File: src/rtl/spi_rx.sv
// SPI slave receiver: oversamples cs/sclk/mosi in the clk domain and delivers one
// DATA_W-bit word per frame on a valid/ready port. Optional: SPI_RX_GLITCH_FILTER_EN.
module spi_rx #(
  parameter int DATA_W     = 12,
  parameter int LEAD_EDGES = 1,
  parameter int LSB_FIRST  = 1
) (
  input  logic              clk,
  input  logic              rst_n,
  input  logic              sclk,
  input  logic              cs,
  input  logic              mosi,
  output logic [DATA_W-1:0] rx_data,
  output logic              rx_valid,
  input  logic              rx_ready,
  output logic              busy,
  output logic              frame_err,
  output logic              overrun
);

  localparam int BW = $clog2(DATA_W + 1);
  localparam int LW = (LEAD_EDGES > 0) ? $clog2(LEAD_EDGES + 1) : 1;

  localparam logic [2:0] S_WAIT  = 3'd0;
  localparam logic [2:0] S_IDLE  = 3'd1;
  localparam logic [2:0] S_LEAD  = 3'd2;
  localparam logic [2:0] S_SHIFT = 3'd3;
  localparam logic [2:0] S_TRAIL = 3'd4;

  // {cs, sclk, mosi} synchroniser; lvl/hist carry only {cs, sclk}
  logic [2:0] s1, s2;
  logic [1:0] lvl, hist;

  always_ff @(posedge clk) begin
    if (!rst_n) begin
      s1   <= '1;
      s2   <= '1;
      hist <= '1;
    end else begin
      s1   <= {cs, sclk, mosi};
      s2   <= s1;
      hist <= lvl;
    end
  end

`ifdef SPI_RX_GLITCH_FILTER_EN
  // A level is accepted only once two consecutive s2 samples agree.
  localparam logic [2:0] SETTLE = 3'd5;
  logic [1:0] fprev, filt;

  always_ff @(posedge clk) begin
    if (!rst_n) begin
      fprev <= '1;
      filt  <= '1;
    end else begin
      fprev <= s2[2:1];
      filt  <= (s2[2:1] & ~(s2[2:1] ^ fprev)) | (filt & (s2[2:1] ^ fprev));
    end
  end

  assign lvl = filt;
`else
  localparam logic [2:0] SETTLE = 3'd3;
  assign lvl = s2[2:1];
`endif

  logic cs_fall, cs_rise, sclk_fall, mosi_s;
  assign cs_fall   =  hist[1] & ~lvl[1];
  assign cs_rise   = ~hist[1] &  lvl[1];
  assign sclk_fall =  hist[0] & ~lvl[0];
  assign mosi_s    =  s2[0];

  logic [2:0]        state;
  logic [2:0]        settle;
  logic [LW-1:0]     lead_cnt, lead_nxt;
  logic [BW-1:0]     bit_cnt, bit_nxt;
  logic [DATA_W-1:0] shreg;
  logic              in_frame, done;

  assign lead_nxt = lead_cnt + LW'(1);
  assign bit_nxt  = bit_cnt + BW'(1);
  assign in_frame = (state == S_LEAD) || (state == S_SHIFT) || (state == S_TRAIL);
  assign done     = (state == S_TRAIL) && cs_rise;

  // Synchroniser levels right after reset are fake idle values, so WAIT
  // lets the pipeline flush before trusting cs.
  always_ff @(posedge clk) begin
    if (!rst_n) begin
      state     <= S_WAIT;
      settle    <= '0;
      lead_cnt  <= '0;
      bit_cnt   <= '0;
      shreg     <= '0;
      busy      <= 1'b0;
      frame_err <= 1'b0;
    end else begin
      frame_err <= 1'b0;
      if (in_frame && cs_rise) begin
        state     <= S_IDLE;
        busy      <= 1'b0;
        frame_err <= (state != S_TRAIL);
      end else begin
        case (state)
          S_WAIT: begin
            if (settle != SETTLE) settle <= settle + 3'd1;
            else if (lvl[1])      state  <= S_IDLE;
          end
          S_IDLE: begin
            if (cs_fall) begin
              busy     <= 1'b1;
              lead_cnt <= '0;
              bit_cnt  <= '0;
              state    <= (LEAD_EDGES == 0) ? S_SHIFT : S_LEAD;
            end
          end
          S_LEAD: begin
            if (sclk_fall) begin
              lead_cnt <= lead_nxt;
              if (lead_nxt == LW'(LEAD_EDGES)) begin
                bit_cnt <= '0;
                state   <= S_SHIFT;
              end
            end
          end
          S_SHIFT: begin
            if (sclk_fall) begin
              // Shifting lands bit k at position k (or DATA_W-1-k) once all bits are in.
              if (LSB_FIRST != 0) shreg <= {mosi_s, shreg[DATA_W-1:1]};
              else                shreg <= {shreg[DATA_W-2:0], mosi_s};
              bit_cnt <= bit_nxt;
              if (bit_nxt == BW'(DATA_W)) state <= S_TRAIL;
            end
          end
          S_TRAIL: ;
          default: state <= S_WAIT;
        endcase
      end
    end
  end

  always_ff @(posedge clk) begin
    if (!rst_n) begin
      rx_data  <= '0;
      rx_valid <= 1'b0;
      overrun  <= 1'b0;
    end else begin
      overrun <= 1'b0;
      if (done) begin
        if (!rx_valid || rx_ready) begin
          rx_data  <= shreg;
          rx_valid <= 1'b1;
        end else begin
          overrun <= 1'b1;
        end
      end else if (rx_valid && rx_ready) begin
        rx_valid <= 1'b0;
      end
    end
  end

endmodule

File: config.mk
export PLATFORM = ihp-sg13g2
export DESIGN_NAME = spi_rx
export DESIGN_NICKNAME = d
export VERILOG_FILES = /design/src/rtl/spi_rx.sv
export SDC_FILE = /design/constraint.sdc
export NUM_CORES = 1
export LEC_CHECK = 0
export ABC_AREA = 1
export ABC_CLOCK_PERIOD_IN_PS = 1010
export BUFFER_PORTS_ARGS = -buffer_cell sg13g2_buf_2
export CAP_MARGIN = 10
export CORE_UTILIZATION = 52
export DETAILED_ROUTE_END_ITERATION = 16
export PLACE_DENSITY_LB_ADDON = 0.05
export SYNTH_ARGS = -nofsm -noshare
export SYNTH_HDL_FRONTEND = slang
export SYNTH_SLANG_ARGS = --single-unit
export TNS_END_PERCENT = 20
File: constraint.sdc
create_clock -name clk -period 1.01 [get_ports clk]
set_input_delay 0.101 -clock clk [delete_from_list [all_inputs] [get_ports clk]]
set_output_delay 0.101 -clock clk [all_outputs]
set_load 0.02 [all_outputs]
# == After elaboration in Yosys (flattened, before gate mapping) ==
# Cells that the tools add are included.
# classes
add_sub_neg,3
n_eq_ne,23
n_mux,21
bitwise,9
reduce_logical,23
# ops
cell,count
3-bit two-way mux,7
4-bit two-way mux,4
8-bit AND reduction,2
3-bit case mux with 5 select lines,1
2-bit != test (second input constant),6
3-bit by 2-bit != test with 1-bit output (second input constant),4
3-bit != test (second input constant),4
4-bit case mux with 3 select lines,1
2-bit AND reduction,5
1-bit two-way mux,7
3-bit by 2-bit equality test with 1-bit output (second input constant),2
2-bit by 1-bit != test with 1-bit output (second input constant),3
1-bit NOT,6
3-bit AND reduction,2
6-bit AND reduction,1
4-bit by 1-bit adder with 4-bit output (second input constant),1
4-bit equality test (second input constant),1
4-bit AND reduction,1
2-bit nonzero test,2
3-bit by 1-bit adder with 3-bit output (second input constant),1
1-bit AND,3
3-bit by 1-bit equality test with 1-bit output (second input constant),1
3-bit equality test (second input constant),1
1-bit logical AND,3
8 further kinds,10
# totals
ff_bits,47
input_bits,6

# == Depth between registers and ports, before layout ==
# Gate-level depths: netlist of run 1.
# logic_depth
ltp_word,6
ltp_mapped,10

# == Worst setup path after synthesis of run 1 ==
# Ideal clock, no wire load.
# synth_timing
path_kind,register to register
startpoint,register state[0]
endpoint,register shreg[10]
setup_time_ns,0.122
t_arrival_ns,0.827
setup_slack_ns,0.060
stages_incl_launch_ff,7
path_buffers,1
synth_period_minus_slack_ns,0.950
cell_sequence,dfrbpq_1 nor3_2 o21ai_1 nand2_2 buf_8 o21ai_1 a21oi_1
# synth_between
elab_chain_cells,6
elab_cells_between_ends,8
# synth_rtl
element,line_no,source
from (decl),73,logic [2:0] state;
from (signal assigned),113,state <= (LEAD_EDGES == 0) ? S_SHIFT : S_LEAD;
"3-bit by 2-bit equality test with 1-bit output, on equally long branches","82, 103",
1-bit logical OR (2 in series),82,assign in_frame = (state == S_LEAD) || (state == S_SHIFT) || (state == S_TRAIL);
1-bit logical AND,98,if (in_frame && cs_rise) begin
1-bit NOT (no source line),--,
3-bit AND reduction (no source line) (*),--,
to (signal assigned),128,"if (LSB_FIRST != 0) shreg <= {mosi_s, shreg[DATA_W-1:1]};"
to (signal assigned),129,"else shreg <= {shreg[DATA_W-2:0], mosi_s};"
to (decl),77,logic [DATA_W-1:0] shreg;
# Mark *: on every way between the ends. The rest lies on a longest branch, timed or not.
# A chain may end at the register's enable or synchronous reset.

# == Worst setup path in the final report of run 1 ==
# layout_timing
startpoint,register state[2]
endpoint,register rx_data[9]
# layout_between
elab_chain_cells,3
# layout_rtl
element,line_no,source
3-bit equality test,83,assign done = (state == S_TRAIL) && cs_rise;
1-bit logical AND,83,
2-bit AND reduction (no source line),--,
to (signal assigned),150,rx_data <= shreg;
to (decl),13,"output logic [DATA_W-1:0] rx_data,"
# No other way between the ends.

==> impl_metrics.yaml, run 1 <==
logic_synthesis:
  yosysWarningCount: 1
  synth_top_area_frac: 0.581
  synth_most_common_cell: "dfrbpq_1"
  synth_common_cells: "47 x dfrbpq_1, 39 x inv_1, 37 x a21oi_1, 29 x nand2_1, 27 x o21ai_1"
  synthFlopType: "dfrbpq_1"
  avgSynthCellArea_um2: 15.8
  synthCells: 251
  syn_area_um2: 3970
  synthDistinctLibCells: 22
  synth_seq_area_share: 0.581
  synth_area_leader_cell: "dfrbpq_1"
  ys_ff_latch: 47
  synthTopCellsByArea: "dfrbpq_1 58%, a21oi_1 8.5%, o21ai_1 6.2%, inv_1 5.4%, nand2_1 5.3%"
timing:
  final.setup.tns_ns: -1.58
  final_max_slew_viol_count: 0
  maxSlewHeadroom: 0.935
  setup_slack_ns: -0.103
  fanout_violations: 0
  finalHoldViolCount: 0
  worstMarginPinSlew_ns: 0.164
  rsz0062_at_grt: "yes"
  skew_ns: 0.00344
  fmax_mhz: 898
  post-route-period-util: 1.10
  period_needed_ns: 1.11
  setup_violations: 29
clocking:
  cts-buffers-inserted: 9
  cts_tree: "built"
  clk-insertion-delay-late_ns: 0.23
  ctsHoldBuffers: 0
  cts.sinks: 47
  clkTransAtPathRegs_ns: 0.04
  cts_max_level: 3
  clockRootBuffer: "buf_4"
  clock_path_buffers: 2
worst_setup_path:
  path_buf_inv: 5
  critical_path.max_stage_delay_ns: 0.21
  endpoint_kind: "register"
  path_max_fanout: 8
  rr_worst_depth: 9
  arrival_ns: 1.21
  cp_common_cell: "buf_1"
  cp_num_cells: 9
  crit_chain: "inv_4, nor3_2, buf_1, inv_2, nor2_2, nand2_2, buf_4, buf_1, a21oi_1"
  critical_path.top_delay_family: "buffers and inverters"
  slowest_stage: "dfrbpq_2"
  crit_type: "reg -> reg"
  worstPathRequired_ns: 1.11
  crit_path_start_kind: "register"
power_and_ir_drop:
  power_w: 0.00416
  p_leak_nw: 155
  max-vdd-ir-drop_uv: 22800
  power_density_nw_per_um2: 813
routing:
  dr_wl_metal3_mm: 2.64
  drc: 0
  routed-via-count: 1851
  ant_nets: 0
  wl_metal2_mm: 3.61
  first_pass_iters: 4
  viasPerCell: 4.86
  wire_per_inst_um: 16.9
  metal4_wirelength_um: 174
  wirelength_mm: 6.43
  drtIter0Drc: 134
floorplanning:
  core_um2: 7220
  nWellTaps: 0
  die_w_um: 122
  initial_utilization: 0.549
  pin_count: 22
  die_area_um2: 15000
  die_y_um: 122
  rows: 22
global_routing:
  grt_pass1_vias: 1828
  grt_usage: 0.0636
  grt_max_degree: 9
  antenna_found_initial: 0
  grt-ovfl-total: 0
  grt_first_pass_wirelength_mm: 10.4
min_path:
  holdPathStages: 2
  hp-class: "in -> reg"
run_status:
  violations: "negative setup slack"
  status: "complete, but fails checks"
placed_design:
  post-place-ws_ns: -0.151
  hpwl_mm: 4.72
  port_buffers: 21
  gp_congestion: 0.470
flow_run:
  max-cap-violations: 0
cells_and_area:
  area_delta_synth_final_pct: 29.1
  diodes: 0
  drive_gt1_frac: 0.197
  final_nets: 388
  nFillCells: 361
[layout make-up]
| class | instances | area, µm² | share of cell area |
|---|---|---|---|
| Multi-Input combinational cell | 153 | 1380 | 0.270 |
| Inverter | 42 | 240 | 0.0468 |
| Clock inverter | 1 | 5.44 | 0.00106 |
| Timing Repair Buffer | 82 | 717 | 0.140 |
| Tie cell | 47 | 341 | 0.0666 |
| Sequential cell | 47 | 2310 | 0.451 |
| Clock buffer | 9 | 131 | 0.0255 |
[where the power goes]
group	switching, W	internal (W)
Clock	0.000378	0.000330
Sequential	0.0000529	0.00262
Combinational	0.000465	0.000313
[final timing paths]
path                                            start                      end  slack [ns]
worst max-delay path            state[2]$_SDFFE_PP0P_  rx_data[9]$_SDFFE_PN0P_       -0.10
worst min-delay path                             mosi         s1[0]$_SDFF_PN1_        0.03
worst max register to register  state[2]$_SDFFE_PP0P_  rx_data[9]$_SDFFE_PN0P_       -0.10
worst min register to register       s1[1]$_SDFF_PN1_         s2[1]$_SDFF_PN1_        0.27
[timing repair]
action	4_1_cts	5_1_grt
setup endpoints to repair	24	36
setup buffers	20	3
gates resized for setup	13	13
pin swaps	5	4
[worst reg2reg max path, stage by stage (launching register included)]
cell	delay, ns
dfrbpq_2	0.21
inv_4	0.03
nor3_2	0.13
buf_1	0.13
inv_2	0.04
nor2_2	0.08
nand2_2	0.09
buf_4	0.11
buf_1	0.08
a21oi_1	0.08
[cells by family after synthesis]
group                     after synthesis  synth area share
DFF                                    47             0.581
other                                   1           0.00183
AOI/OAI and AO/OA                      64             0.146
and+or+nand+nor                        88             0.186
xor gates and xnor gates                1           0.00366
buffers and inverters                  50            0.0819
[cells in the final DEF, fill, tap and decap left out]
cell and instances:
nor2b_1 3, buf_2 32, tiehi 47, nand2b_1 10
dfrbpq_1 44, nor2_1 19, a21oi_2 1, nor3_2 3
buf_8 3, buf_4 11, nor2b_2 2, inv_1 39
or2_1 1, nor2_2 6, xnor2_1 1, inv_4 1
a21oi_1 36, nand3_1 6, nand2_1 23, nor3_1 5
nand2_2 10, inv_2 3, buf_1 45, dfrbpq_2 3
o21ai_1 27
[stage by stage]
step / instance area, µm² / utilization / instances / hold WS [ns]
2_1_floorplan: 4300 / - / 297 / 0.198
4_1_cts: 5060 / 0.700 / 379 / 0.0210
3_3_place_gp: 4730 / 0.655 / 350 / 0.256
3_5_place_dp: 4740 / 0.656 / 351 / 0.260
6_report: 5120 / 0.709 / 381 / 0.0276
5_1_grt: 5120 / 0.709 / 381 / 0.00464
[registers in the layout, indices dropped and copies added (netlist names)]
register and cells:
busy 1, bit_cnt 4, rx_data 12, s2 3, settle 3, state 3, rx_valid 1, overrun 1
hist 2, s1 3, lead_cnt 1, shreg 12, frame_err 1
[layer usage]
layer | global-route usage | vias to the layer above | part of all wire
Metal2 | 0.170 | 759 | 0.56
Metal5 | 0 | - | 0.00062
Metal3 | 0.0896 | 39 | 0.41
Metal4 | 0.00480 | 2 | 0.027
Metal1 | - | 1051 | -
(Power assumes the default switching activity.)
==> run 2: changes to the inputs <==
Settings changed: SETUP_SLACK_MARGIN set to 0.2.
==> run 2 against run 1 <==
- the run now ends clean
- clock skew increased by 0.0049 ns
- combinational power fell by 5.1%
- worst setup slack better by 0.11 ns
- utilization shrank 1.1 points
- largest power group unchanged
- via count down 5.6%
- worst hold slack about the same
- first-iteration DRC count is 40% lower
==> impl_metrics.yaml, run 2 (synthesized netlist as in run 1, its figures left out) <==
worst_setup_path:
  arrival_ns: 1.11
  crit_path_start_kind: "register"
  endpoint_kind: "register"
  cp_common_cell: "inv_2"
  path_max_fanout: 6
  critical_path.max_stage_delay_ns: 0.21
  crit_type: "reg -> reg"
  worstPathRequired_ns: 1.12
  slowest_stage: "dfrbpq_2"
  crit_chain: "inv_2, nor3_2, inv_2, nor2_2, nand2_2, buf_4, o21ai_1, a21oi_1"
routing:
  drc: 0
  metal4_wirelength_um: 152
  dr_wl_metal3_mm: 2.55
  routed-via-count: 1747
  drtIter0Drc: 80
  wirelength_mm: 6.20
  wl_metal2_mm: 3.49
  ant_nets: 0
  first_pass_iters: 4
  viasPerCell: 4.81
  wire_per_inst_um: 17.1
timing:
  rsz0062_at_grt: "yes"
  worstMarginPinSlew_ns: 0.154
  finalHoldViolCount: 0
  skew_ns: 0.00832
  fmax_mhz: 994
  period_needed_ns: 1.01
  hold-worst-slack_ns: 0.0277
  setup_violations: 0
  final_max_slew_viol_count: 0
  maxSlewHeadroom: 0.939
  final.setup.tns_ns: 0
  fanout_violations: 0
  post-route-period-util: 0.997
clocking:
  cts_tree: "built"
  clockRootBuffer: "buf_4"
  cts.sinks: 47
  clock_path_buffers: 2
  clk-insertion-delay-late_ns: 0.23
  cts-buffers-inserted: 9
  cts_max_level: 3
  clkTransAtPathRegs_ns: 0.04
cells_and_area:
  stdcell_area_um2: 5050
  multi_input_area_um2: 1440
  mostFrequentLayoutCells: "47 x tiehi, 42 x dfrbpq_1, 39 x inv_1"
  area_delta_synth_final_pct: 27.2
  drive_gt1_frac: 0.237
  top_regs: "rx_data: 12 flops, shreg: 12 flops, bit_cnt: 4 flops"
  final_nets: 365
  finalNonFillerCells: 363
  diodes: 0
  ff_latch_area_um2: 2310
  layout_commonest_cell: "tiehi"
  nFillCells: 370
floorplanning:
  pin_count: 22
  initial_utilization: 0.549
  rows: 22
  die_w_um: 122
  core_um2: 7220
  die_area_um2: 15000
  die_y_um: 122
  nWellTaps: 0
flow_run:
  max-cap-violations: 0
power_and_ir_drop:
  max-vdd-ir-drop_uv: 8370
  p_leak_nw: 159
  power_density_nw_per_um2: 837
placed_design:
  gp_congestion: 0.456
  dpl.cell_count: 337
  port_buffers: 21
  dpl_cell_area_um2: 4630
  hpwl_mm: 4.50
min_path:
  hp-class: "in -> reg"
global_routing:
  grt_pass1_vias: 1827
  grt_first_pass_wirelength_mm: 10.1
  grt_usage: 0.0609
  grt_max_degree: 9
  antenna_found_initial: 0
  grt-ovfl-total: 0
run_status:
  status: "finished clean"
==> run 2: changes by cell type in the layout (fill, tap and decap cells not counted), moves of 2 or more <==
cell      before  now
buf_2         32   26
nor2_1        19   16
buf_1         45   31
a21oi_2        1    5
nand2_2       10   14
a21oi_1       36   32
dfrbpq_2       3    5
nor2_2         6    9
dfrbpq_1      44   42
buf_4         11   14
nand2_1       23   19
==> run 2: cell type report <==
cell class                      instances  share of cell area
Inverter                               42              0.0467
Sequential cell                        47               0.458
Clock inverter                          1             0.00108
Multi-Input combinational cell        153               0.286
Clock buffer                           14              0.0331
Timing Repair Buffer                   59               0.108
Tie cell                               47              0.0676
==> run 2: final timing paths <==
kind,to,cells past startpoint,start,slack (ns)
worst max register to register,rx_data[6]$_SDFFE_PN0P_,8,state[2]$_SDFFE_PP0P_,0.003
worst max-delay path,rx_data[6]$_SDFFE_PN0P_,8,state[2]$_SDFFE_PP0P_,0.003
worst min register to register,s2[1]$_SDFF_PN1_,1,s1[1]$_SDFF_PN1_,0.27
worst min-delay path,s1[1]$_SDFF_PN1_,2,sclk,0.03
==> run 2: metal layers <==
| layer | global-route usage | share of wire | up-vias |
|---|---|---|---|
| Metal1 | - | - | 1002 |
| Metal2 | 0.157 | 0.56 | 715 |
| Metal3 | 0.0938 | 0.41 | 30 |
| Metal4 | 0 | 0.025 | 0 |
| Metal5 | 0 | 0 | - |
==> run 2: per-stage QoR <==
stage                     total power, W  worst slack, ns   util
after floorplan                  0.00315           0.0610      -
after global placement           0.00331           0.0133  0.641
after detailed placement         0.00332         -0.00712  0.641
after CTS                        0.00414          0.00434  0.675
after global routing             0.00442          -0.0841  0.698
final                            0.00422          0.00349  0.698
==> run 2: worst max-delay path, delay by kind of cell (launching register included) <==
family / cells / cell delay (ns)
and+or+nand+nor: 3 / 0.31
AOI/OAI and AO/OA: 2 / 0.13
DFF: 1 / 0.21
buffers and inverters: 3 / 0.23
==> run 2: what timing repair did <==
| action | in CTS | in global routing |
|---|---|---|
| gates resized for setup | 5 | 33 |
| pin swaps | 4 | 7 |
| hold buffers | 0 | 0 |
| hold endpoints to repair | 0 | 0 |
| endpoints found under the setup margin | 37 | 39 |
| setup buffers | 6 | 5 |
==> run 2: report_power, final <==
| group | switching, W | total [W] | internal (W) |
|---|---|---|---|
| clock | 0.000417 | 0.000803 | 0.000386 |
| combinational | 0.000451 | 0.000738 | 0.000287 |
| sequential | 0.0000548 | 0.00268 | 0.00263 |
==> run 3: changes to the inputs <==
Settings changed: CELL_PAD_IN_SITES_DETAIL_PLACEMENT set to 0, CELL_PAD_IN_SITES_GLOBAL_PLACEMENT set to 2, CORE_UTILIZATION 52 to 35.
==> run 3 against run 2 <==
- via count is 1.4% higher
- worst setup slack got worse by 0.0028 ns
- global-route usage shrank 1.5 points
- register-to-register slack about the same
- maximum frequency down 0.28%
- critical endpoint is now shreg[9]$_SDFFE_PN0P_
==> impl_metrics.yaml, run 3 (synthesized netlist as in run 1, its figures left out) <==
cells_and_area:
  diodes: 0
  top_regs: "rx_data: 12 flops, shreg: 12 flops, bit_cnt: 4 flops"
  drive_gt1_frac: 0.206
  area_delta_synth_final_pct: 29.5
  postLayoutCoreUtil: 0.474
  layout_commonest_cell: "tiehi"
  stdcell_area_um2: 5130
  final_nets: 381
  mostFrequentLayoutCells: "47 x tiehi, 43 x dfrbpq_1, 43 x buf_1"
  nFillCells: 707
worst_setup_path:
  slowest_stage: "dfrbpq_2"
  critical_path.max_stage_delay_ns: 0.20
  arrival_ns: 1.13
  critical_path.top_delay_family: "simple AND/OR/NAND/NOR gates"
  worstPathRequired_ns: 1.13
  endpoint_kind: "register"
  reg2reg_from: "state[2]$_SDFFE_PP0P_"
  path_max_fanout: 8
  path_buf_inv: 2
  cp-startpoint: "state[2]$_SDFFE_PP0P_"
  crit_path_start_kind: "register"
  crit_chain: "buf_2, nor2_2, nand2_2, nor2_2, nand2_2, buf_8, o21ai_1, a21oi_2"
  crit_type: "reg -> reg"
timing:
  fmax_mhz: 991
  skew_ns: 0.00536
  finalHoldViolCount: 0
  post-route-period-util: 0.999
  maxSlewHeadroom: 0.933
  rsz0062_at_grt: "yes"
  period_needed_ns: 1.01
  final_max_slew_viol_count: 0
  setup_violations: 0
  worstMarginPinSlew_ns: 0.169
  fanout_violations: 0
power_and_ir_drop:
  power_density_nw_per_um2: 829
  max-vdd-ir-drop_uv: 4240
  p_leak_nw: 366
placed_design:
  port_buffers: 21
  dpl_cell_area_um2: 4760
  gp_congestion: 0.453
  hpwl_mm: 4.62
routing:
  drtIter0Drc: 97
  wl_metal2_mm: 3.31
  drc: 0
  viasPerCell: 4.68
  wire_per_inst_um: 16.3
  first_pass_iters: 4
  metal4_wirelength_um: 24
  dr_wl_metal3_mm: 2.86
  ant_nets: 0
  wirelength_mm: 6.19
  routed-via-count: 1772
global_routing:
  grt-ovfl-total: 0
  grt_max_degree: 9
  antenna_found_initial: 0
  grt_first_pass_wirelength_mm: 10.1
  grt_pass1_vias: 1885
  grt_usage: 0.0454
flow_run:
  max-cap-violations: 0
clocking:
  cts-buffers-inserted: 9
  cts.sinks: 47
  cts_tree: "built"
  clockRootBuffer: "buf_4"
  clock_path_buffers: 2
  clkTransAtPathRegs_ns: 0.05
  cts_max_level: 3
  clk-insertion-delay-late_ns: 0.23
floorplanning:
  pin_count: 22
  die_area_um2: 20000
  initial_utilization: 0.366
  die_w_um: 141
  die_y_um: 141
  rows: 27
  nWellTaps: 0
  core_um2: 10800
min_path:
  worstHoldStart: "cs"
  hp-class: "in -> reg"
run_status:
  status: "finished clean"
run 3: what timing repair did:
action,CTS,global route
hold buffers,0,1
pin swaps,5,6
resized for setup,13,15
hold endpoints to repair,0,1
setup buffers,5,4
setup endpoints to repair,37,39
run 3: through the flow:
step	hold slack, ns	cells	total power (W)	TNS [ns]	setup WS, ns
final	0.0251	379	0.00426	0	0.000676
after CTS	0.0116	374	0.00423	-0.0152	-0.00981
after detailed placement	0.258	354	0.00338	-0.00273	-0.00170
after floorplan	0.198	297	0.00315	0	0.0610
after global placement	0.256	352	0.00338	-0.000773	-0.000773
after global routing	0.00802	379	0.00447	-2.02	-0.0801
run 3: final cells by class:
class,count,area [µm²],share of cell area
sequential,47,2310,0.450
inverter,42,236,0.0459
timing repair buffer,75,684,0.133
multi-input combinational,153,1390,0.271
clock inverter,1,5.44,0.00106
tie,47,341,0.0664
clock buffer,14,167,0.0325
run 3: per-layer routing:
metal   share of wire  vias up  track usage
Metal2           0.53      725        0.106
Metal4         0.0039        0            0
Metal3           0.46        5       0.0782
Metal5              0        -            0
Metal1              -     1042            -
run 3: worst paths after layout:
path                             to  slack [ns]  cells after the start
max reg2reg   shreg[9]$_SDFFE_PN0P_      0.0007                      8
min reg2reg  settle[1]$_SDFFE_PN0P_        0.27                      1
min                s1[2]$_SDFF_PN1_        0.03                      2
max           shreg[9]$_SDFFE_PN0P_      0.0007                      8
run 3: where the power goes:
part           switching [W]  total (W)  internal, W
combinational       0.000444   0.000772     0.000327
clock               0.000419   0.000805     0.000386
sequential         0.0000591    0.00268      0.00262
total               0.000922    0.00426      0.00333
run 3: worst reg2reg max path, stage by stage, from the launching register on:
cell,delay (ns)
dfrbpq_2,0.20
buf_2,0.08
nor2_2,0.08
nand2_2,0.08
nor2_2,0.07
nand2_2,0.11
buf_8,0.12
o21ai_1,0.11
a21oi_2,0.05
